This run uses the ASAP7 PDK with modified .lib files. The gates' delay, capacitance and power values were changed, so the results differ from those of the original ASAP7. The other PDK files (.lef, .gds, wire RC) are unchanged.

$ cat config.mk
export PLATFORM = asap7
export DESIGN_NAME = sync_fifo_flex_flat
export DESIGN_NICKNAME = d
export VERILOG_FILES = /design/src/rtl/sync_fifo_flex_pkg.sv /design/src/rtl/sync_fifo_flex_if.sv /design/src/rtl/sync_fifo_flex_ram.sv /design/src/rtl/sync_fifo_flex.sv /design/src/flat_wrapper.sv
export SDC_FILE = /design/constraint.sdc
export NUM_CORES = 1
export LEC_CHECK = 0
export BUFFER_PORTS_ARGS = -buffer_cell BUFx2_ASAP7_75t_R
export CORE_MARGIN = 1.2
export CORE_UTILIZATION = 40
export CORNER = TC
export DETAILED_ROUTE_END_ITERATION = 6
export SYNTH_ARGS = -nofsm -noshare
export SYNTH_HDL_FRONTEND = slang
export SYNTH_SLANG_ARGS = --single-unit
export TC_NLDM_LIB_FILES = /design/modified/asap7sc7p5t_AO_RVT_TT_nldm_211120.lib /design/modified/asap7sc7p5t_INVBUF_RVT_TT_nldm_220122.lib /design/modified/asap7sc7p5t_OA_RVT_TT_nldm_211120.lib /design/modified/asap7sc7p5t_SIMPLE_RVT_TT_nldm_211120.lib /design/modified/asap7sc7p5t_SEQ_RVT_TT_nldm_220123.lib
export TNS_END_PERCENT = 100
$ cat constraint.sdc
# times in ps, capacitances in fF
create_clock -name clk -period 725 [get_ports clk]
set_input_delay 108.75 -clock clk [delete_from_list [all_inputs] [get_ports clk]]
set_output_delay 108.75 -clock clk [all_outputs]
set_load 3 [all_outputs]
$ cat src/rtl/sync_fifo_flex_pkg.sv
// Shared types and width helpers for the single-clock flexible FIFO.
// No logic; holds the mode and prefetch-state enums.
// Widths derive from storage depth so level and pointers can reach DEPTH.
package sync_fifo_pkg;

    // Read-side presentation mode.
    typedef enum logic {
        FIFO_STD  = 1'b0,
        FIFO_FWFT = 1'b1
    } fifo_mode_e;

    // Output-register occupancy in first-word-fall-through mode.
    typedef enum logic [1:0] {
        ST_EMPTY    = 2'd0,
        ST_PREFETCH = 2'd1,
        ST_VALID    = 2'd2
    } fwft_state_e;

    // Width needed to hold a count of 0..depth; also the pointer width,
    // since one extra bit distinguishes full from empty.
    function automatic int level_w(input int depth);
        return $clog2(depth) + 1;
    endfunction

endpackage

$ cat src/rtl/sync_fifo_flex_if.sv
// Producer/consumer bundle for sync_fifo_flex, with thresholds and status.
// Pure wiring, no latency.
// Back-pressure is advisory (full/almost_full); the FIFO drops writes only at DEPTH.
interface sync_fifo_flex_if #(
    parameter int DATA_WIDTH = 8,
    parameter int ADDR_WIDTH = 4
);
    logic                  wr_en;
    logic [DATA_WIDTH-1:0] wr_data;
    logic                  full;
    logic                  almost_full;
    logic                  rd_en;
    logic [DATA_WIDTH-1:0] rd_data;
    logic                  empty;
    logic                  has_data;
    logic                  almost_empty;
    logic [ADDR_WIDTH:0]   level;
    logic [ADDR_WIDTH:0]   ae_thresh;
    logic [ADDR_WIDTH:0]   af_thresh;
    logic                  overflow;
    logic                  underflow;

    // Side that produces/consumes data and sets thresholds.
    modport master (
        output wr_en, wr_data, rd_en, ae_thresh, af_thresh,
        input  full, almost_full, rd_data, empty, has_data, almost_empty,
               level, overflow, underflow
    );

    // The FIFO itself.
    modport slave (
        input  wr_en, wr_data, rd_en, ae_thresh, af_thresh,
        output full, almost_full, rd_data, empty, has_data, almost_empty,
               level, overflow, underflow
    );
endinterface

$ cat src/rtl/sync_fifo_flex_ram.sv
// Simple dual-port storage, one write and one registered read port.
// Read data appears one cycle after re; read-before-write on address collision.
// No back-pressure; caller guarantees address validity.
module sync_fifo_ram #(
    parameter int DATA_WIDTH = 8,
    parameter int ADDR_WIDTH = 4
) (
    input  logic                  clk,
    input  logic                  rst_n,
    input  logic                  we,
    input  logic [ADDR_WIDTH-1:0] waddr,
    input  logic [DATA_WIDTH-1:0] wdata,
    input  logic                  re,
    input  logic [ADDR_WIDTH-1:0] raddr,
    output logic [DATA_WIDTH-1:0] rdata
);
    localparam int DEPTH = 1 << ADDR_WIDTH;

    logic [DATA_WIDTH-1:0] mem [DEPTH];

    // Write port; contents are deliberately not cleared by reset.
    always_ff @(posedge clk) begin
        if (we) begin
            mem[waddr] <= wdata;
        end
    end

    // Registered read port; holds its value when not reading.
    always_ff @(posedge clk) begin
        if (!rst_n) begin
            rdata <= '0;
        end else if (re) begin
            rdata <= mem[raddr];
        end
    end

endmodule

$ cat src/rtl/sync_fifo_flex.sv
// Single-clock FIFO with standard or first-word-fall-through read, thresholds, level, error flags.
// Standard: data one cycle after accepted read. FWFT: first word visible two cycles after write.
// Writes accepted below DEPTH (RESERVE absorbs in-flight writes); overflow/underflow are sticky.
module sync_fifo_flex
    import sync_fifo_pkg::*;
#(
    parameter int DATA_WIDTH = 8,
    parameter int ADDR_WIDTH = 4,
    parameter int RESERVE    = 0,
    parameter int FWFT       = 0
) (
    input  logic            clk,
    input  logic            rst_n,
    sync_fifo_flex_if.slave bus
);
    localparam int         DEPTH = 1 << ADDR_WIDTH;
    localparam int         LW    = level_w(DEPTH);
    localparam fifo_mode_e MODE  = (FWFT != 0) ? FIFO_FWFT : FIFO_STD;

    typedef logic [LW-1:0] ptr_t;
    typedef logic [LW-1:0] level_t;

    localparam level_t DEPTH_L = level_t'(DEPTH);
    localparam level_t FULL_AT = level_t'(DEPTH - RESERVE);

    ptr_t                  wr_ptr;
    ptr_t                  rd_ptr;
    level_t                level_q;
    level_t                level_nxt;
    level_t                mem_cnt;
    fwft_state_e           state;
    fwft_state_e           state_nxt;
    logic                  empty_q;
    logic                  full_q;
    logic                  afull_q;
    logic                  aempty_q;
    logic                  ovf_q;
    logic                  udf_q;
    logic                  wr_acc;
    logic                  rd_acc;
    logic                  ram_re;
    logic [DATA_WIDTH-1:0] ram_q;

    // Acceptance: a read at DEPTH frees a slot so a paired write still goes in.
    always_comb begin
        rd_acc  = bus.rd_en && !empty_q;
        wr_acc  = bus.wr_en && ((level_q != DEPTH_L) || rd_acc);
        mem_cnt = wr_ptr - rd_ptr;
        unique case ({wr_acc, rd_acc})
            2'b10:   level_nxt = level_q + 1'b1;
            2'b01:   level_nxt = level_q - 1'b1;
            default: level_nxt = level_q;
        endcase
    end

    // RAM read issue and prefetch next-state. In FWFT the RAM output register
    // is the presentation register, so a pop reloads it on the same edge.
    always_comb begin
        state_nxt = state;
        ram_re    = 1'b0;
        if (MODE == FIFO_STD) begin
            ram_re = rd_acc;
        end else begin
            case (state)
                ST_EMPTY: begin
                    if (wr_acc) state_nxt = ST_PREFETCH;
                end
                ST_PREFETCH: begin
                    ram_re    = 1'b1;
                    state_nxt = ST_VALID;
                end
                ST_VALID: begin
                    if (rd_acc) begin
                        if (mem_cnt != '0) begin
                            ram_re = 1'b1;
                        end else if (wr_acc) begin
                            state_nxt = ST_PREFETCH;
                        end else begin
                            state_nxt = ST_EMPTY;
                        end
                    end
                end
                default: state_nxt = ST_EMPTY;
            endcase
        end
    end

    // Pointers, level, prefetch state and all registered status flags.
    always_ff @(posedge clk) begin
        if (!rst_n) begin
            wr_ptr   <= '0;
            rd_ptr   <= '0;
            level_q  <= '0;
            state    <= ST_EMPTY;
            empty_q  <= 1'b1;
            full_q   <= 1'b0;
            afull_q  <= (bus.af_thresh == '0);
            aempty_q <= 1'b1;
            ovf_q    <= 1'b0;
            udf_q    <= 1'b0;
        end else begin
            if (wr_acc) wr_ptr <= wr_ptr + 1'b1;
            if (ram_re) rd_ptr <= rd_ptr + 1'b1;
            level_q  <= level_nxt;
            state    <= state_nxt;
            empty_q  <= (MODE == FIFO_FWFT) ? (state_nxt != ST_VALID) : (level_nxt == '0);
            full_q   <= (level_nxt >= FULL_AT);
            afull_q  <= (level_nxt >= bus.af_thresh);
            aempty_q <= (level_nxt <= bus.ae_thresh);
            if (bus.wr_en && !wr_acc) ovf_q <= 1'b1;
            if (bus.rd_en && empty_q) udf_q <= 1'b1;
        end
    end

    sync_fifo_ram #(
        .DATA_WIDTH (DATA_WIDTH),
        .ADDR_WIDTH (ADDR_WIDTH)
    ) u_ram (
        .clk   (clk),
        .rst_n (rst_n),
        .we    (wr_acc),
        .waddr (wr_ptr[ADDR_WIDTH-1:0]),
        .wdata (bus.wr_data),
        .re    (ram_re),
        .raddr (rd_ptr[ADDR_WIDTH-1:0]),
        .rdata (ram_q)
    );

    assign bus.rd_data      = ram_q;
    assign bus.empty        = empty_q;
    assign bus.has_data     = ~empty_q;
    assign bus.full         = full_q;
    assign bus.almost_full  = afull_q;
    assign bus.almost_empty = aempty_q;
    assign bus.level        = level_q;
    assign bus.overflow     = ovf_q;
    assign bus.underflow    = udf_q;

endmodule

$ cat src/flat_wrapper.sv
// flat-port wrapper written by rule: the top's interface ports become plain ports
module sync_fifo_flex_flat import sync_fifo_pkg::*;
#(
    parameter int DATA_WIDTH = 8,
    parameter int ADDR_WIDTH = 4,
    parameter int RESERVE    = 0,
    parameter int FWFT       = 0
)
  (clk, rst_n, bus_wr_en, bus_wr_data, bus_rd_en, bus_ae_thresh, bus_af_thresh, bus_full, bus_almost_full, bus_rd_data, bus_empty, bus_has_data, bus_almost_empty, bus_level, bus_overflow, bus_underflow);
  sync_fifo_flex_if #(.DATA_WIDTH(DATA_WIDTH), .ADDR_WIDTH(ADDR_WIDTH)) bus_i ();
  input  logic clk;
  input  logic rst_n;
  input wire logic [$bits(bus_i.wr_en)-1:0] bus_wr_en;
  input wire logic [$bits(bus_i.wr_data)-1:0] bus_wr_data;
  input wire logic [$bits(bus_i.rd_en)-1:0] bus_rd_en;
  input wire logic [$bits(bus_i.ae_thresh)-1:0] bus_ae_thresh;
  input wire logic [$bits(bus_i.af_thresh)-1:0] bus_af_thresh;
  output wire logic [$bits(bus_i.full)-1:0] bus_full;
  output wire logic [$bits(bus_i.almost_full)-1:0] bus_almost_full;
  output wire logic [$bits(bus_i.rd_data)-1:0] bus_rd_data;
  output wire logic [$bits(bus_i.empty)-1:0] bus_empty;
  output wire logic [$bits(bus_i.has_data)-1:0] bus_has_data;
  output wire logic [$bits(bus_i.almost_empty)-1:0] bus_almost_empty;
  output wire logic [$bits(bus_i.level)-1:0] bus_level;
  output wire logic [$bits(bus_i.overflow)-1:0] bus_overflow;
  output wire logic [$bits(bus_i.underflow)-1:0] bus_underflow;
  assign bus_i.wr_en = bus_wr_en;
  assign bus_i.wr_data = bus_wr_data;
  assign bus_i.rd_en = bus_rd_en;
  assign bus_i.ae_thresh = bus_ae_thresh;
  assign bus_i.af_thresh = bus_af_thresh;
  assign bus_full = bus_i.full;
  assign bus_almost_full = bus_i.almost_full;
  assign bus_rd_data = bus_i.rd_data;
  assign bus_empty = bus_i.empty;
  assign bus_has_data = bus_i.has_data;
  assign bus_almost_empty = bus_i.almost_empty;
  assign bus_level = bus_i.level;
  assign bus_overflow = bus_i.overflow;
  assign bus_underflow = bus_i.underflow;
  sync_fifo_flex #(.DATA_WIDTH(DATA_WIDTH), .ADDR_WIDTH(ADDR_WIDTH), .RESERVE(RESERVE), .FWFT(FWFT)) u_core (.clk(clk), .rst_n(rst_n), .bus(bus_i));
endmodule
$ cat asap7_excerpts/config.mk
# Some lines of asap7/config.mk
# The design's config.mk overrides what is set with ?=.
export DONT_USE_CELLS          = *x1p*_ASAP7* *xp*_ASAP7*
export DONT_USE_CELLS          += SDF* ICG*
export IO_PLACER_H             ?= M4
export IO_PLACER_V             ?= M5
export PLACE_DENSITY ?= 0.60
export MIN_ROUTING_LAYER       ?= M2
export MIN_CLK_ROUTING_LAYER   ?= M4
export MAX_ROUTING_LAYER       ?= M7
$ cat asap7_excerpts/tech.lef
# Some lines of asap7/lef/asap7_tech_1x_201209.lef
LAYER M1
  TYPE ROUTING ;
  DIRECTION VERTICAL ;
  PITCH 0.036 ;
  WIDTH 0.018 ;
END M1
LAYER M2
  TYPE ROUTING ;
  DIRECTION HORIZONTAL ;
  WIDTH 0.018 ;
  PITCH 0.045 0.036 ;
END M2
LAYER M3
  TYPE ROUTING ;
  DIRECTION VERTICAL ;
  PITCH 0.036 ;
  WIDTH 0.018 ;
END M3
LAYER M4
  TYPE ROUTING ;
  DIRECTION HORIZONTAL ;
  PITCH 0.048 ;
  WIDTH 0.024 ;
END M4
LAYER M5
  TYPE ROUTING ;
  DIRECTION VERTICAL ;
  PITCH 0.048 ;
  WIDTH 0.024 ;
END M5
LAYER M6
  TYPE ROUTING ;
  DIRECTION HORIZONTAL ;
  PITCH 0.064 ;
  WIDTH 0.032 ;
END M6
LAYER M7
  TYPE ROUTING ;
  DIRECTION VERTICAL ;
  PITCH 0.064 ;
  WIDTH 0.032 ;
  TYPE ROUTING ;
  DIRECTION VERTICAL ;
END M7
# Some lines of asap7/lef/asap7sc7p5t_28_R_1x_220121a.lef
SITE asap7sc7p5t
  CLASS CORE ;
  SIZE 0.054 BY 0.270 ;
END asap7sc7p5t
$ cat asap7_excerpts/setRC.tcl
# Some lines of asap7/setRC.tcl
# kohm/um and fF/um, for estimates until the routed wires are extracted.
set_layer_rc -layer M2 -resistance 4.62311E-02 -capacitance 1.84542E-01
set_layer_rc -layer M3 -resistance 3.63251E-02 -capacitance 1.53955E-01
set_layer_rc -layer M4 -resistance 2.03083E-02 -capacitance 1.89434E-01
set_layer_rc -layer M5 -resistance 1.93005E-02 -capacitance 1.71593E-01
set_layer_rc -layer M6 -resistance 1.18619E-02 -capacitance 1.76146E-01
set_layer_rc -layer M7 -resistance 1.25311E-02 -capacitance 1.47030E-01
set_wire_rc -signal -resistance 3.23151E-02 -capacitance 1.73323E-01
set_wire_rc -clock -resistance 5.13971E-02 -capacitance 1.44549E-01
$ cat asap7_excerpts/modified/cells.lib
/* modified .lib (not the original values) */
/* Excerpt of the modified library that the flow read. It holds, for a selection of cell families,
   the type with the most total area after synthesis (run 1). Some cells of the worst setup path
   after synthesis (run 1) are included. Some of that path's arcs have their delay table, with only
   the index points near the path's slews and loads. Of an arc's conditions, only those that set its
   delay on the path are kept. The other tables are samples, cut to their first index points. All
   files have the units and conditions of the first. Everything else is left out. */
/* /design/modified/asap7sc7p5t_AO_RVT_TT_nldm_211120.lib (modified) */
library (asap7sc7p5t_AO_RVT_TT_nldm_211120) {
  delay_model : table_lookup;
  capacitive_load_unit (1,ff);
  leakage_power_unit : "1pW";
  time_unit : "1ps";
  voltage_unit : "1V";
  input_threshold_pct_fall : 50;
  input_threshold_pct_rise : 50;
  nom_voltage : 0.7;
  output_threshold_pct_fall : 50;
  output_threshold_pct_rise : 50;
  slew_lower_threshold_pct_fall : 10;
  slew_lower_threshold_pct_rise : 10;
  slew_upper_threshold_pct_fall : 90;
  slew_upper_threshold_pct_rise : 90;
  lu_table_template (delay_template_7x7_x1) {
    variable_1 : input_net_transition;
    variable_2 : total_output_net_capacitance;
  }
  cell (AOI211x1_ASAP7_75t_R) {
    area : 0.17496;
    leakage_power () {
      value : 173.447;
    }
    pin (Y) {
      direction : output;
      function : "(!A1 * !B * !C) + (!A2 * !B * !C)";
      timing () {
        related_pin : "C";
        timing_sense : negative_unate;
        timing_type : combinational;
        when : "(!A1 * A2 * !B)";
        cell_rise (delay_template_7x7_x1) {
          index_1 ("20, 40, 80");
          index_2 ("1.44, 2.88, 5.76");
          values ( \
            "35.0127, 49.11, 77.488", \
            "44.2582, 59.7905, 88.0796", \
            "56.3874, 76.9476, 109.316" \
          );
        }
      }
    }
    pin (A1) {
      direction : input;
      capacitance : 0.788498;
    }
    pin (A2) {
      direction : input;
      capacitance : 0.868856;
    }
    pin (B) {
      direction : input;
      capacitance : 0.845445;
    }
    pin (C) {
      direction : input;
      capacitance : 0.925622;
    }
  }
}
/* /design/modified/asap7sc7p5t_INVBUF_RVT_TT_nldm_220122.lib (modified) */
library (asap7sc7p5t_INVBUF_RVT_TT_nldm_211120) {
  lu_table_template (delay_template_7x7_x1) {
    variable_1 : input_net_transition;
    variable_2 : total_output_net_capacitance;
  }
  cell (BUFx2_ASAP7_75t_R) {
    area : 0.0729;
    leakage_power () {
      value : 169.168;
    }
    pin (Y) {
      direction : output;
      function : "A";
    }
    pin (A) {
      direction : input;
      capacitance : 0.523593;
    }
  }
  cell (BUFx3_ASAP7_75t_R) {
    area : 0.08748;
    pin (Y) {
      direction : output;
      function : "A";
      timing () {
        related_pin : "A";
        timing_sense : positive_unate;
        timing_type : combinational;
        cell_rise (delay_template_7x7_x1) {
          index_1 ("5, 10");
          index_2 ("2.88, 5.76, 11.52, 23.04");
          values ( \
            "29.0985, 36.0215, 48.9379, 74.1488", \
            "31.9851, 38.9038, 51.8348, 77.0277" \
          );
        }
      }
    }
    pin (A) {
      direction : input;
      capacitance : 0.616998;
    }
  }
  cell (INVx1_ASAP7_75t_R) {
    area : 0.04374;
    leakage_power () {
      value : 67.5296;
    }
    pin (Y) {
      direction : output;
      function : "!A";
    }
    pin (A) {
      direction : input;
      capacitance : 0.700519;
    }
  }
  cell (INVx2_ASAP7_75t_R) {
    area : 0.05832;
    pin (Y) {
      direction : output;
      function : "!A";
      timing () {
        related_pin : "A";
        timing_sense : negative_unate;
        timing_type : combinational;
        cell_fall (delay_template_7x7_x1) {
          index_1 ("10, 20, 40");
          index_2 ("2.88, 5.76, 11.52");
          values ( \
            "11.5121, 16.9758, 27.9442", \
            "15.1836, 21.1848, 32.092", \
            "20.2114, 28.3509, 40.6728" \
          );
        }
      }
    }
    pin (A) {
      direction : input;
      capacitance : 1.34788;
    }
  }
}
/* /design/modified/asap7sc7p5t_OA_RVT_TT_nldm_211120.lib (modified) */
library (asap7sc7p5t_OA_RVT_TT_nldm_211120) {
  lu_table_template (delay_template_7x7_x1) {
    variable_1 : input_net_transition;
    variable_2 : total_output_net_capacitance;
  }
  power_lut_template (power_template_7x7_x1) {
    variable_1 : input_transition_time;
    variable_2 : total_output_net_capacitance;
  }
  cell (OA21x2_ASAP7_75t_R) {
    area : 0.10206;
    leakage_power () {
      value : 280.959;
    }
    pin (Y) {
      direction : output;
      function : "(A1 * B) + (A2 * B)";
      timing () {
        related_pin : "A1";
        timing_sense : positive_unate;
        timing_type : combinational;
        cell_rise (delay_template_7x7_x1) {
          index_1 ("5, 10, 20");
          index_2 ("1.44, 2.88");
          values ( \
            "25.6626, 30.1495", \
            "27.513, 31.9968", \
            "31.5404, 35.9562" \
          );
        }
      }
      internal_power () {
        related_pin : "B";
        when : "(!A1 * A2)";
        rise_power (power_template_7x7_x1) {
          index_1 ("5, 10, 20");
          index_2 ("1.44, 2.88");
          values ( \
            "0.0875323, 0.0917623", \
            "0.0856662, 0.0897687", \
            "0.0835574, 0.0854566" \
          );
        }
      }
    }
    pin (A1) {
      direction : input;
      capacitance : 0.660074;
    }
    pin (A2) {
      direction : input;
      capacitance : 0.69602;
    }
    pin (B) {
      direction : input;
      capacitance : 0.681458;
    }
  }
}
/* /design/modified/asap7sc7p5t_SIMPLE_RVT_TT_nldm_211120.lib (modified) */
library (asap7sc7p5t_SIMPLE_RVT_TT_nldm_211120) {
  lu_table_template (delay_template_7x7_x1) {
    variable_1 : input_net_transition;
    variable_2 : total_output_net_capacitance;
  }
  power_lut_template (power_template_7x7_x1) {
    variable_1 : input_transition_time;
    variable_2 : total_output_net_capacitance;
  }
  cell (AND2x2_ASAP7_75t_R) {
    area : 0.08748;
    pin (Y) {
      direction : output;
      function : "(A * B)";
      timing () {
        related_pin : "A";
        timing_sense : positive_unate;
        timing_type : combinational;
        cell_fall (delay_template_7x7_x1) {
          index_1 ("10, 20, 40");
          index_2 ("2.88, 5.76");
          values ( \
            "26.7005, 32.3089", \
            "30.5287, 36.1751", \
            "37.73, 43.4319" \
          );
        }
      }
    }
    pin (A) {
      direction : input;
      capacitance : 0.633157;
    }
    pin (B) {
      direction : input;
      capacitance : 0.689482;
    }
  }
  cell (AND3x1_ASAP7_75t_R) {
    area : 0.08748;
    leakage_power () {
      value : 143.079;
    }
    pin (Y) {
      direction : output;
      function : "(A * B * C)";
    }
    pin (A) {
      direction : input;
      capacitance : 0.772579;
    }
    pin (B) {
      direction : input;
      capacitance : 0.72445;
    }
    pin (C) {
      direction : input;
      capacitance : 0.7235;
    }
  }
  cell (FAx1_ASAP7_75t_R) {
    area : 0.20412;
    pin (CON) {
      direction : output;
      function : "(!A * !B) + (!A * !CI) + (!B * !CI)";
      timing () {
        related_pin : "CI";
        timing_sense : negative_unate;
        timing_type : combinational;
        when : "(!A * B)";
        cell_rise (delay_template_7x7_x1) {
          index_1 ("10, 20, 40");
          index_2 ("2.88, 5.76, 11.52");
          values ( \
            "60.8122, 98.0342, 171.566", \
            "65.8483, 103.005, 176.508", \
            "76.6168, 113.538, 187.161" \
          );
        }
      }
    }
    pin (SN) {
      direction : output;
      function : "(A * B * !CI) + (A * !B * CI) + (!A * B * CI) + (!A * !B * !CI)";
    }
    pin (A) {
      direction : input;
      capacitance : 2.61255;
    }
    pin (B) {
      direction : input;
      capacitance : 2.8553;
    }
    pin (CI) {
      direction : input;
      capacitance : 2.13708;
    }
  }
  cell (MAJx2_ASAP7_75t_R) {
    area : 0.13122;
    leakage_power () {
      value : 371.651;
    }
    pin (Y) {
      direction : output;
      function : "(A * B) + (A * C) + (B * C)";
    }
    pin (A) {
      direction : input;
      capacitance : 0.854594;
    }
    pin (B) {
      direction : input;
      capacitance : 1.61263;
    }
    pin (C) {
      direction : input;
      capacitance : 1.37138;
    }
  }
  cell (NAND2x1_ASAP7_75t_R) {
    area : 0.08748;
    leakage_power () {
      value : 175.172;
    }
    pin (Y) {
      direction : output;
      function : "(!A) + (!B)";
      timing () {
        related_pin : "B";
        timing_sense : negative_unate;
        timing_type : combinational;
        cell_rise (delay_template_7x7_x1) {
          index_1 ("40, 80");
          index_2 ("0.72, 1.44");
          values ( \
            "27.7304, 35.1192", \
            "37.6782, 47.8865" \
          );
        }
      }
      internal_power () {
        related_pin : "B";
        rise_power (power_template_7x7_x1) {
          index_1 ("5, 10, 20");
          index_2 ("0.72, 1.44");
          values ( \
            "0.176444, 0.183463", \
            "0.169503, 0.175002", \
            "0.162636, 0.16682" \
          );
        }
      }
    }
    pin (A) {
      direction : input;
      capacitance : 0.92087;
    }
    pin (B) {
      direction : input;
      capacitance : 0.921008;
    }
  }
  cell (NOR2x1_ASAP7_75t_R) {
    area : 0.08748;
    leakage_power () {
      value : 77.139;
    }
    pin (Y) {
      direction : output;
      function : "(!A * !B)";
      timing () {
        related_pin : "A";
        timing_sense : negative_unate;
        timing_type : combinational;
        cell_rise (delay_template_7x7_x1) {
          index_1 ("5, 10");
          index_2 ("0.72, 1.44, 2.88");
          values ( \
            "12.9146, 16.8187, 24.5098", \
            "15.0069, 18.9418, 26.6729" \
          );
        }
      }
    }
    pin (A) {
      direction : input;
      capacitance : 1.12152;
    }
    pin (B) {
      direction : input;
      capacitance : 1.13924;
    }
  }
  cell (OR3x1_ASAP7_75t_R) {
    area : 0.08748;
    leakage_power () {
      value : 161.022;
    }
    pin (Y) {
      direction : output;
      function : "(A) + (B) + (C)";
      timing () {
        related_pin : "A";
        timing_sense : positive_unate;
        timing_type : combinational;
        cell_rise (delay_template_7x7_x1) {
          index_1 ("5, 10");
          index_2 ("0.72, 1.44, 2.88");
          values ( \
            "19.9571, 24.5475, 33.2711", \
            "22.4706, 27.0524, 35.7897" \
          );
        }
      }
    }
    pin (A) {
      direction : input;
      capacitance : 0.561934;
    }
    pin (B) {
      direction : input;
      capacitance : 0.525409;
    }
    pin (C) {
      direction : input;
      capacitance : 0.525681;
    }
  }
  cell (XNOR2x2_ASAP7_75t_R) {
    area : 0.16038;
    leakage_power () {
      value : 366.632;
    }
    pin (Y) {
      direction : output;
      function : "(A * B) + (!A * !B)";
      timing () {
        related_pin : "A";
        timing_sense : positive_unate;
        timing_type : combinational;
        when : "B";
        cell_rise (delay_template_7x7_x1) {
          index_1 ("5, 10, 20");
          index_2 ("1.44, 2.88, 5.76");
          values ( \
            "29.0473, 33.9495, 42.368", \
            "30.5789, 35.4804, 43.9006", \
            "33.5609, 38.4462, 46.8351" \
          );
        }
      }
    }
    pin (A) {
      direction : input;
      capacitance : 1.34226;
    }
    pin (B) {
      direction : input;
      capacitance : 1.29768;
    }
  }
}
/* /design/modified/asap7sc7p5t_SEQ_RVT_TT_nldm_220123.lib (modified) */
library (asap7sc7p5t_SEQ_RVT_TT_nldm_220123) {
  lu_table_template (delay_template_7x7) {
    variable_1 : input_net_transition;
    variable_2 : total_output_net_capacitance;
  }
  power_lut_template (passive_power_template_7x1) {
    variable_1 : input_transition_time;
  }
  cell (DFFHQNx1_ASAP7_75t_R) {
    area : 0.2916;
    leakage_power () {
      value : 234.332;
    }
    pin (QN) {
      direction : output;
      function : "IQN";
      timing () {
        related_pin : "CLK";
        timing_sense : non_unate;
        timing_type : rising_edge;
        cell_rise (delay_template_7x7) {
          index_1 ("5, 10");
          index_2 ("0.72, 1.44");
          values ( \
            "51.1053, 56.4168", \
            "52.9863, 58.3038" \
          );
        }
      }
    }
    pin (CLK) {
      direction : input;
      capacitance : 0.583925;
      internal_power () {
        when : "(!D * !QN)";
        fall_power (passive_power_template_7x1) {
          index_1 ("5, 10");
          values ( \
            "0.516453, 0.513365" \
          );
        }
      }
    }
    pin (D) {
      direction : input;
      capacitance : 0.687351;
    }
    ff (IQN,IQNN) {
      clocked_on : "CLK";
      next_state : "!D";
    }
  }
}
(results with the modified .lib)
# --- Use of the excerpt's cells after synthesis (run 1) ---
synth_cell_usage:
  columns: ["cell", "n", "total_area_um2"]
  rows:
  - ["DFFHQNx1", 154, 44.906]
  - ["NAND2x1", 199, 17.409]
  - ["OA21x2", 128, 13.064]
  - ["OR3x1", 53, 4.636]
  - ["INVx1", 95, 4.155]
  - ["BUFx2", 46, 3.353]
  - ["BUFx3", 27, 2.362]
  - ["AND3x1", 25, 2.187]
  - ["AND2x2", 11, 0.962]
  - ["XNOR2x2", 5, 0.802]
  - ["AOI211x1", 3, 0.525]
  - ["NOR2x1", 5, 0.437]
  - ["MAJx2", 2, 0.262]
  - ["FAx1", 1, 0.204]
  - ["INVx2", 1, 0.058]
  - ["types not in the excerpt (22)", 128, 14.711]
  - ["all cells", 883, 110.035]

# --- Cell delays on the worst setup path before layout (run 1) ---
# Ideal clock, no wire load.
synth_path_start:
  kind: "input-to-reg"
  input_arrival_ps: 108.8
synth_arcs:
  columns: ["cell", "pins", "edges", "input_slew_ps", "output_load_fF", "cell_delay_ps"]
  rows:
  - ["BUFx3", "A -> Y", "rise -> rise", 0.0, 6.54, 34.9]
  - ["INVx2", "A -> Y", "rise -> fall", 38.1, 3.46, 21.3]
  - ["AND2x2", "A -> Y", "fall -> fall", 23.6, 4.41, 34.8]
  - ["FAx1", "CI -> CON", "fall -> rise", 21.1, 3.66, 76.5]
  - ["FAx1", "CON -> SN", "rise -> fall", 141.0, 1.50, 62.4]
  - ["NAND2x1", "B -> Y", "fall -> rise", 79.2, 0.83, 39.1]
  - ["AOI211x1", "B -> Y", "rise -> fall", 42.4, 0.92, 32.1]
  - ["AOI211x1", "C -> Y", "fall -> rise", 44.7, 3.63, 69.3]
  - ["AOI22x1", "A2 -> Y", "rise -> fall", 101.2, 0.46, 33.3]
  - ["AO221x1", "C -> Y", "fall -> fall", 45.2, 0.48, 63.4]
  - ["AO222x2", "B2 -> Y", "fall -> fall", 18.7, 0.55, 72.8]
  - ["AO21x2", "A2 -> Y", "fall -> fall", 21.2, 0.68, 44.9]
synth_path_end:
  arrival_time_ps: 693.6
  required_time_ps: 716.7
  setup_slack_ps: 23.0

(results with the modified .lib)
==> metrics.csv, run 1 <==
metric,value,unit
nFillCells,1383,
gp_congestion,0.5424,
path_clk_slew,33,ps
tightest_slew,215.0,ps
synth_top_area_share,40.81,%
p_leak,137.5,nW
seq_area_frac_synth,40.81,%
peakVddDrop,0.001789,V
hold_path_startpoint,bus_af_thresh[4],
path_buf_inv,1,
critPathMostFrequentCell,AOI211x1,
netlist-cell-type-count,37,
max-cap-violations,0,
status,completed,
die_area,360.4,sq um
dp_hpwl,1325,microns
holdPathStages,3,
synth_nets,906,
clk_latency,151,ps
fin_crit,649.1,ps
r2r-start,u_core.bus.level[0],
cts_sinks,154,
track_usage,7.149,%
drt-m2-wl,985,microns
hold_buffers,0,
netlist_area,110.0,sq um
numPortBuffers,41,
syn_to_final_growth,6.798,%
start_util,41.11,%
worst_clock_skew,10.69,ps
io_pins,42,
critPathRequiredTime,876,ps
grt_pass1_vias,6222,
yosys-top-cells-area,"DFFHQNx1, NAND2x1, OA21x2",
synth_top_area_cell,DFFHQNx1,
dieWidth,18.99,microns
final_cell_mix,"NAND2x1, DFFHQNx1, OA21x2",
core,267.7,sq um
cts_tree,built,
grt_max_degree,43,
crit_chain,INVx1 > FAx1 > NAND2x1 > AOI211x1 > AOI211x1 > AOI22x1 > AO221x1 > AO222x2 > AO21x2,
dr_wl_m3,967,microns
synth_warnings,1,
relSlewSlack,32.81,%
wl_per_cell,2.099,microns
cts_setup_buffers,0,
clockBufferDepth,2,
grt_pass1_wl,3278,microns
cp_slowest_cell,FAx1,
cts_resized,0,
path_delay_family,compound AO/OA/AOI/OAI gates,
htreeDepth,4,
row_count,60,
p_per_area,6010,nW/um^2
drive_above_1_share,37.68,%
cp-startpoint,u_core.bus.level[0],
ant_nets,0,
setup_viol,0,
r2r_cells,9,
endpoint_kind,register,
max_freq,1541,MHz
cp_max_fo,6,
postRouteWirelength,2118,microns
fin_tns_setup,0,ps
fin_nets,899,
crit_type,register to register,
drc,0,
numCtsBuffers,17,
synthCells,883,
diodes,0,
rsz0062_at_grt,false,
m4_length,118,microns
ys_ff_latch,154,
drt_iter0_drc,180,
via_per_inst,7.169,
layout_commonest_cell,NAND2x1,
drv_slew,0,
synth_area_per_cell,0.1246,sq um
cp.arrival,800,ps
cts_root_buf,BUFx4,
hold_viol_final,0,
final_core_util,43.90,%
post-route-period-util,89.53,%
hp-class,input pin to register,
dr.pass1.iters,4,
vias,7234,
max_stage_delay,167,ps
critPathLaunchType,register,
grt_overflow,0,
die_y,18.99,microns
crit_cells,9,
[state kept, by name (all words and copies together), names as in the netlist]
register	count
u_core.bus.full	1
u_core.bus.almost_full	1
u_core.u_ram.mem	128
u_core.bus.underflow	1
u_core.u_ram.rdata	8
u_core.bus.overflow	1
u_core.bus.empty	1
u_core.rd_ptr	4
u_core.bus.level	4
u_core.bus.almost_empty	1
u_core.wr_ptr	4
[synthesized netlist by cell type, drive strengths merged]
| library cell | number |
|---|---|
| OAI21 | 2 |
| AND3 | 25 |
| MAJ | 2 |
| AOI21 | 2 |
| FA | 1 |
| OA222 | 1 |
| NOR2 | 5 |
| OR3 | 53 |
| AO221 | 3 |
| OA22 | 1 |
| AO21 | 6 |
| AOI211 | 3 |
| AND4 | 2 |
| OR4 | 2 |
| DFFHQN | 154 |
| OA21 | 128 |
| BUF | 80 |
| NAND2 | 200 |
| OA31 | 1 |
| XNOR2 | 5 |
| AOI22 | 1 |
| AND2 | 12 |
| AO222 | 1 |
| INV | 97 |
| OR5 | 1 |
| AO32 | 3 |
| OR2 | 19 |
| OA211 | 73 |
[routing by layer]
layer / global-route usage [%] / up-vias / part of all wire [%]
M7: 0 / - / 0
M6: 0 / 0 / 0
M5: 1.782 / 0 / 2.2
M4: 1.510 / 48 / 5.6
M3: 13.08 / 289 / 46
M2: 18.70 / 4017 / 47
M1: - / 2880 / -
[cell families after synthesis]
logic type | after synthesis | share of synthesized area, %
flops | 154 | 40.81
compound gates | 225 | 22.50
xor+xnor | 5 | 0.7288
fa+ha+maj | 3 | 0.4240
simple gates | 319 | 25.56
buf+inv | 177 | 9.977
[path summary, 6_finish.rpt]
| check | endpoint | slack [ps] |
|---|---|---|
| max reg2reg | u_core.bus.almost_empty | 76 |
| max | u_core.bus.almost_empty | 76 |
| min | u_core.bus.almost_full | 11 |
| min reg2reg | u_core.u_ram.mem[6][1] | 82 |
[worst min-delay path, stage by stage]
cell	delay, ps
BUFx2	27
OR3x1	28
NAND2x1	15
[metrics by stage]
stage	cells	instance area [sq um]	power, mW	setup WS [ps]	hold WS, ps
after floorplan	883	110.0	0.4414	23.03	80.83
after global placement	977	111.1	0.4621	25.95	82.19
after detailed placement	977	111.1	0.4622	18.46	82.07
after CTS	1009	117.5	0.7096	85.39	7.872
after global routing	1009	117.5	0.7292	52.96	4.611
final	1009	117.5	0.7062	75.87	11.04
[area by class of cell]
cell class / instances / area (sq um) / share of cell area [%]
Multi-Input combinational cell: 552 / 54.15 / 46.08
Sequential cell: 154 / 44.94 / 38.24
Inverter: 97 / 4.301 / 3.660
Timing Repair Buffer: 54 / 4.243 / 3.610
Clock buffer: 19 / 3.951 / 3.362
Tap cell: 120 / 3.499 / 2.978
Clock inverter: 13 / 2.435 / 2.072
[power by group]
group | switching (mW) | total (mW) | internal (mW)
sequential | 0.0303 | 0.306 | 0.276
clock | 0.129 | 0.253 | 0.124
combinational | 0.0770 | 0.147 | 0.0700
(Power assumes the default switching activity.)
==> inputs of run 2 (changes only) <==
--- a/config.mk
+++ b/config.mk
@@ -10,6 +10,7 @@
 export CORE_UTILIZATION = 40
 export CORNER = TC
 export DETAILED_ROUTE_END_ITERATION = 6
+export PLACE_DENSITY = 0.57
 export SYNTH_ARGS = -nofsm -noshare
 export SYNTH_HDL_FRONTEND = slang
 export SYNTH_SLANG_ARGS = --single-unit
==> constraint.sdc (replaced) <==
# times in ps, capacitances in fF
create_clock -name clk -period 690 [get_ports clk]
set_input_delay 103.5 -clock clk [delete_from_list [all_inputs] [get_ports clk]]
set_output_delay 103.5 -clock clk [all_outputs]
set_load 3 [all_outputs]
(results with the modified .lib)
==> run 2 against run 1 <==
  * Non-clock buffer count increased by 2
  * Global-route usage up 0.055 points
  * Worst setup slack got worse by 25 ps
  * Final area up 0.57%
  * Critical path depth stayed put
  * Sequential share of layout area is 0.22 points lower
  * Flip-flop and latch count unchanged
  * Sequential power is 5% higher
  * Routed wire length increased by 0.47%
  * Critical endpoint unchanged
  * Largest power group unchanged
==> metrics.csv, run 2 (same netlist as run 1, synthesis figures left out) <==
metric,value,unit
setup_viol,0,
grt_pass1_wl,3284,microns
cts_tree,built,
endpoint_kind,register,
die_y,18.99,microns
fin_nets,901,
io_pins,42,
gp_congestion,0.5533,
grt_max_degree,45,
ant_nets,0,
relSlewSlack,30.79,%
row_count,60,
peakVddDrop,0.002503,V
max_freq,1566,MHz
dr.pass1.iters,4,
hold_viol_final,0,
p_total,0.7604,mW
diodes,0,
critPathLaunchType,register,
post-place-ws,-3.383,ps
numCtsBuffers,17,
fin_crit,638.7,ps
setup_slack,51.30,ps
clockBufferDepth,2,
numPortBuffers,41,
vias,7127,
drc,0,
tightest_slew,221.5,ps
post-route-period-util,92.57,%
cts_resized,0,
layout_commonest_cell,NAND2x1,
drive_above_1_share,37.82,%
cp_max_fo,6,
die_area,360.4,sq um
start_util,41.11,%
rsz0062_at_grt,false,
drv_slew,0,
drt_iter0_drc,170,
whs,30.62,ps
largest_register_ffs,128,
fin_tns_setup,0,ps
cts_sinks,154,
final_cell_mix,"NAND2x1, DFFHQNx1, OA21x2",
wl_per_cell,2.105,microns
dieWidth,18.99,microns
path_clk_slew,33,ps
worst_clock_skew,10.91,ps
grt_overflow,0,
p_per_area,6434,nW/um^2
core,267.7,sq um
dp_hpwl,1339,microns
clk_latency,154,ps
reg_top3,"u_core.u_ram.mem (128), u_core.u_ram.rdata (8)",
cts_root_buf,BUFx4,
grt_pass1_vias,6169,
p_leak,139.2,nW
via_per_inst,7.049,
syn_to_final_growth,7.407,%
max-cap-violations,0,
final_core_util,44.15,%
cp.arrival,792,ps
track_usage,7.203,%
postRouteWirelength,2128,microns
crit_type,register to register,
hp-class,input pin to register,
htreeDepth,4,
status,completed,
critPathRequiredTime,843,ps
top_register,u_core.u_ram.mem,
==> run 2: area by class of cell <==
type,instances,area [sq um]
Clock inverter,12,2.508
Timing Repair Buffer,56,4.447
Clock buffer,20,4.330
Multi-Input combinational cell,552,54.15
Inverter,97,4.316
Fill cell,1390,149.5
Sequential cell,154,44.94
Tap cell,120,3.499
==> run 2: critical path, stage by stage (launching register included) <==
cell and delay (ps):
DFFHQNx1 81, INVx1 36, FAx1 166, NAND2x1 51, AOI211x1 31, AOI211x1 57
INVx1 34, AO221x1 62, AO222x2 73, AO21x2 45
==> run 2: what timing repair did <==
action / CTS / global route
setup buffers: 0 / 0
endpoints found under the hold margin: 0 / 1
hold buffers: 0 / 2
==> run 2: path summary, 6_finish.rpt <==
path         cells after the start              startpoint                      end  slack (ps)
min                              4        bus_af_thresh[4]   u_core.bus.almost_full          31
max                              9     u_core.bus.level[1]  u_core.bus.almost_empty          51
min reg2reg                      2  u_core.u_ram.mem[6][1]   u_core.u_ram.mem[6][1]          82
max reg2reg                      9     u_core.bus.level[1]  u_core.bus.almost_empty          51
==> run 2: routing by layer <==
metal  track usage [%]  up-vias  routed length, microns
M1                   -     2884                       -
M2               18.02     3967                     990
M3               13.58      227                     982
M4               2.013       49                     110
M5               1.693        0                      44
M6                   0        0                       0
M7                   0        -                       0
==> run 2: through the flow <==
step	std cells	area, sq um
after floorplan	883	110.1
final	1011	118.2
after CTS	1009	118.0
after detailed placement	977	111.2
after global placement	977	111.2
after global routing	1011	118.2
==> run 2: power by group <==
part	switching (mW)	internal [mW]	total, mW
sequential	0.0310	0.289	0.321
combinational	0.0810	0.0739	0.155
clock	0.141	0.144	0.285
==> inputs of run 3 (changes only) <==
--- a/config.mk
+++ b/config.mk
@@ -6,11 +6,12 @@
 export NUM_CORES = 1
 export LEC_CHECK = 0
 export BUFFER_PORTS_ARGS = -buffer_cell BUFx2_ASAP7_75t_R
-export CORE_MARGIN = 1.2
+export CELL_PAD_IN_SITES_DETAIL_PLACEMENT = 1
+export CELL_PAD_IN_SITES_GLOBAL_PLACEMENT = 2
 export CORE_UTILIZATION = 40
 export CORNER = TC
 export DETAILED_ROUTE_END_ITERATION = 6
-export PLACE_DENSITY = 0.57
+export PLACE_DENSITY = 0.79
 export SYNTH_ARGS = -nofsm -noshare
 export SYNTH_HDL_FRONTEND = slang
 export SYNTH_SLANG_ARGS = --single-unit
(results with the modified .lib)
==> run 3 against run 2 <==
  * Critical path depth is the same
  * Highest routed layer unchanged
  * Clock skew grew 1.4 ps
  * Largest power group unchanged
  * Worst hold slack lost 23 ps
  * Critical endpoint unchanged
==> metrics.csv, run 3 (same netlist as run 1, synthesis figures left out) <==
metric,value,unit
cts_resized,0,
worst_clock_skew,12.34,ps
place_area,111.3,sq um
drt_iter0_drc,174,
dr.pass1.iters,4,
crit_type,register to register,
cp.arrival,794,ps
grt_pass1_wl,3457,microns
p_per_area,6343,nW/um^2
start_util,40.43,%
io_pins,42,
fin_nets,899,
cts_root_buf,BUFx4,
largest_register_ffs,128,
stdcell_area,116.6,sq um
path_delay_family,compound AO/OA/AOI/OAI gates,
endpoint_kind,register,
max_stage_delay,170,ps
numPortBuffers,41,
p_total,0.7396,mW
crit_chain,INVx1 > FAx1 > NAND2x1 > AOI211x1 > AOI211x1 > INVx1 > AO221x1 > AO222x2 > AO21x2,
cts_setup_buffers,0,
cts_sinks,154,
setup_viol,0,
gp_congestion,0.5350,
path_clk_slew,32,ps
grt_overflow,0,
top_register,u_core.u_ram.mem,
dp_hpwl,1427,microns
path_buf_inv,2,
row_count,61,
relSlewSlack,28.00,%
grt_pass1_vias,6615,
p_leak,137.8,nW
max-cap-violations,0,
reg_top3,"u_core.u_ram.mem (128), u_core.u_ram.rdata (8)",
fin_crit,646.1,ps
final_cell_mix,"NAND2x1, DFFHQNx1, OA21x2",
critPathLaunchType,register,
die_y,18.59,microns
htreeDepth,4,
netSwitchingFraction,31.58,%
layout_commonest_cell,NAND2x1,
max_freq,1548,MHz
syn_to_final_growth,5.976,%
post-place-ws,-12.52,ps
hold_buffers,0,
wl_per_cell,2.183,microns
hp-class,input pin to register,
drc,0,
ant_nets,0,
switchingPower,0.2336,mW
dieWidth,18.59,microns
track_usage,7.985,%
cp_max_fo,6,
tightest_slew,230.4,ps
status,completed,
cp_slowest_cell,FAx1,
post-route-period-util,93.64,%
hold_viol_final,0,
die_area,345.4,sq um
critPathRequiredTime,838,ps
numCtsBuffers,17,
peakVddDrop,0.002180,V
cts_tree,built,
clockBufferDepth,2,
rsz0062_at_grt,false,
clockPowerShare,35.6,%
seqPwrFrac,43.3,%
drive_above_1_share,37.61,%
setup_slack,43.91,ps
vias,7135,
pwr-share-comb,21.1,%
grt_max_degree,41,
p_int,0.5059,mW
core,272.2,sq um
via_per_inst,7.064,
clk_latency,150,ps
fin_tns_setup,0,ps
diodes,0,
drv_slew,0,
postRouteWirelength,2205,microns
## run 3: changes by cell type in the layout (fill, tap and decap cells not counted), sizes merged
cell and delta:
CKINVDC -5, INV +2
## run 3: final timing paths
path	cells past startpoint	to	startpoint	slack, ps
min reg2reg	2	u_core.u_ram.mem[15][0]	u_core.u_ram.mem[15][0]	82
min	3	u_core.bus.almost_full	bus_af_thresh[3]	7
max	9	u_core.bus.almost_empty	u_core.bus.level[1]	44
max reg2reg	9	u_core.bus.almost_empty	u_core.bus.level[1]	44
## run 3: power by group through the flow
| stage | sequential [mW] | combinational [mW] | clock [mW] |
|---|---|---|---|
| after detailed placement | 0.330 | 0.156 | 0 |
| after CTS | 0.320 | 0.157 | 0.267 |
| final | 0.320 | 0.156 | 0.263 |
| after floorplan | 0.327 | 0.137 | 0 |
| after global placement | 0.330 | 0.156 | 0 |
| after global routing | 0.323 | 0.166 | 0.274 |
## run 3: layout make-up
type / instances / area [sq um]
clock buffer: 22 / 4.564
clock inverter: 9 / 0.7873
fill: 1718 / 155.5
inverter: 97 / 4.316
multi-input combinational: 552 / 54.15
sequential: 154 / 44.94
tap: 122 / 3.558
timing repair buffer: 54 / 4.301
## run 3: through the flow
step	util (%)	hold slack (ps)	std cells
3_5_place_dp	40.88	82.32	979
3_3_place_gp	40.88	82.55	979
4_1_cts	42.85	3.586	1010
2_1_floorplan	-	80.83	883
6_report	42.85	7.285	1010
5_1_grt	42.85	0.9785	1010
## run 3: routing by layer
metal  global-route usage (%)  routed length [microns]  vias up
M5                      1.881                       40        0
M2                      20.40                     1058     4010
M4                      1.557                       93       41
M6                          0                        0        0
M1                          -                        -     2879
M7                          0                        0        -
M3                      15.21                     1013      205
## run 3: worst register-to-register path, delay by kind of cell, from the launching register on
| kind | cells | stage delay (ps) |
|---|---|---|
| simple gates | 1 | 55 |
| buf+inv | 2 | 69 |
| fa+ha+maj | 1 | 171 |
| compound gates | 5 | 273 |
| flops | 1 | 79 |
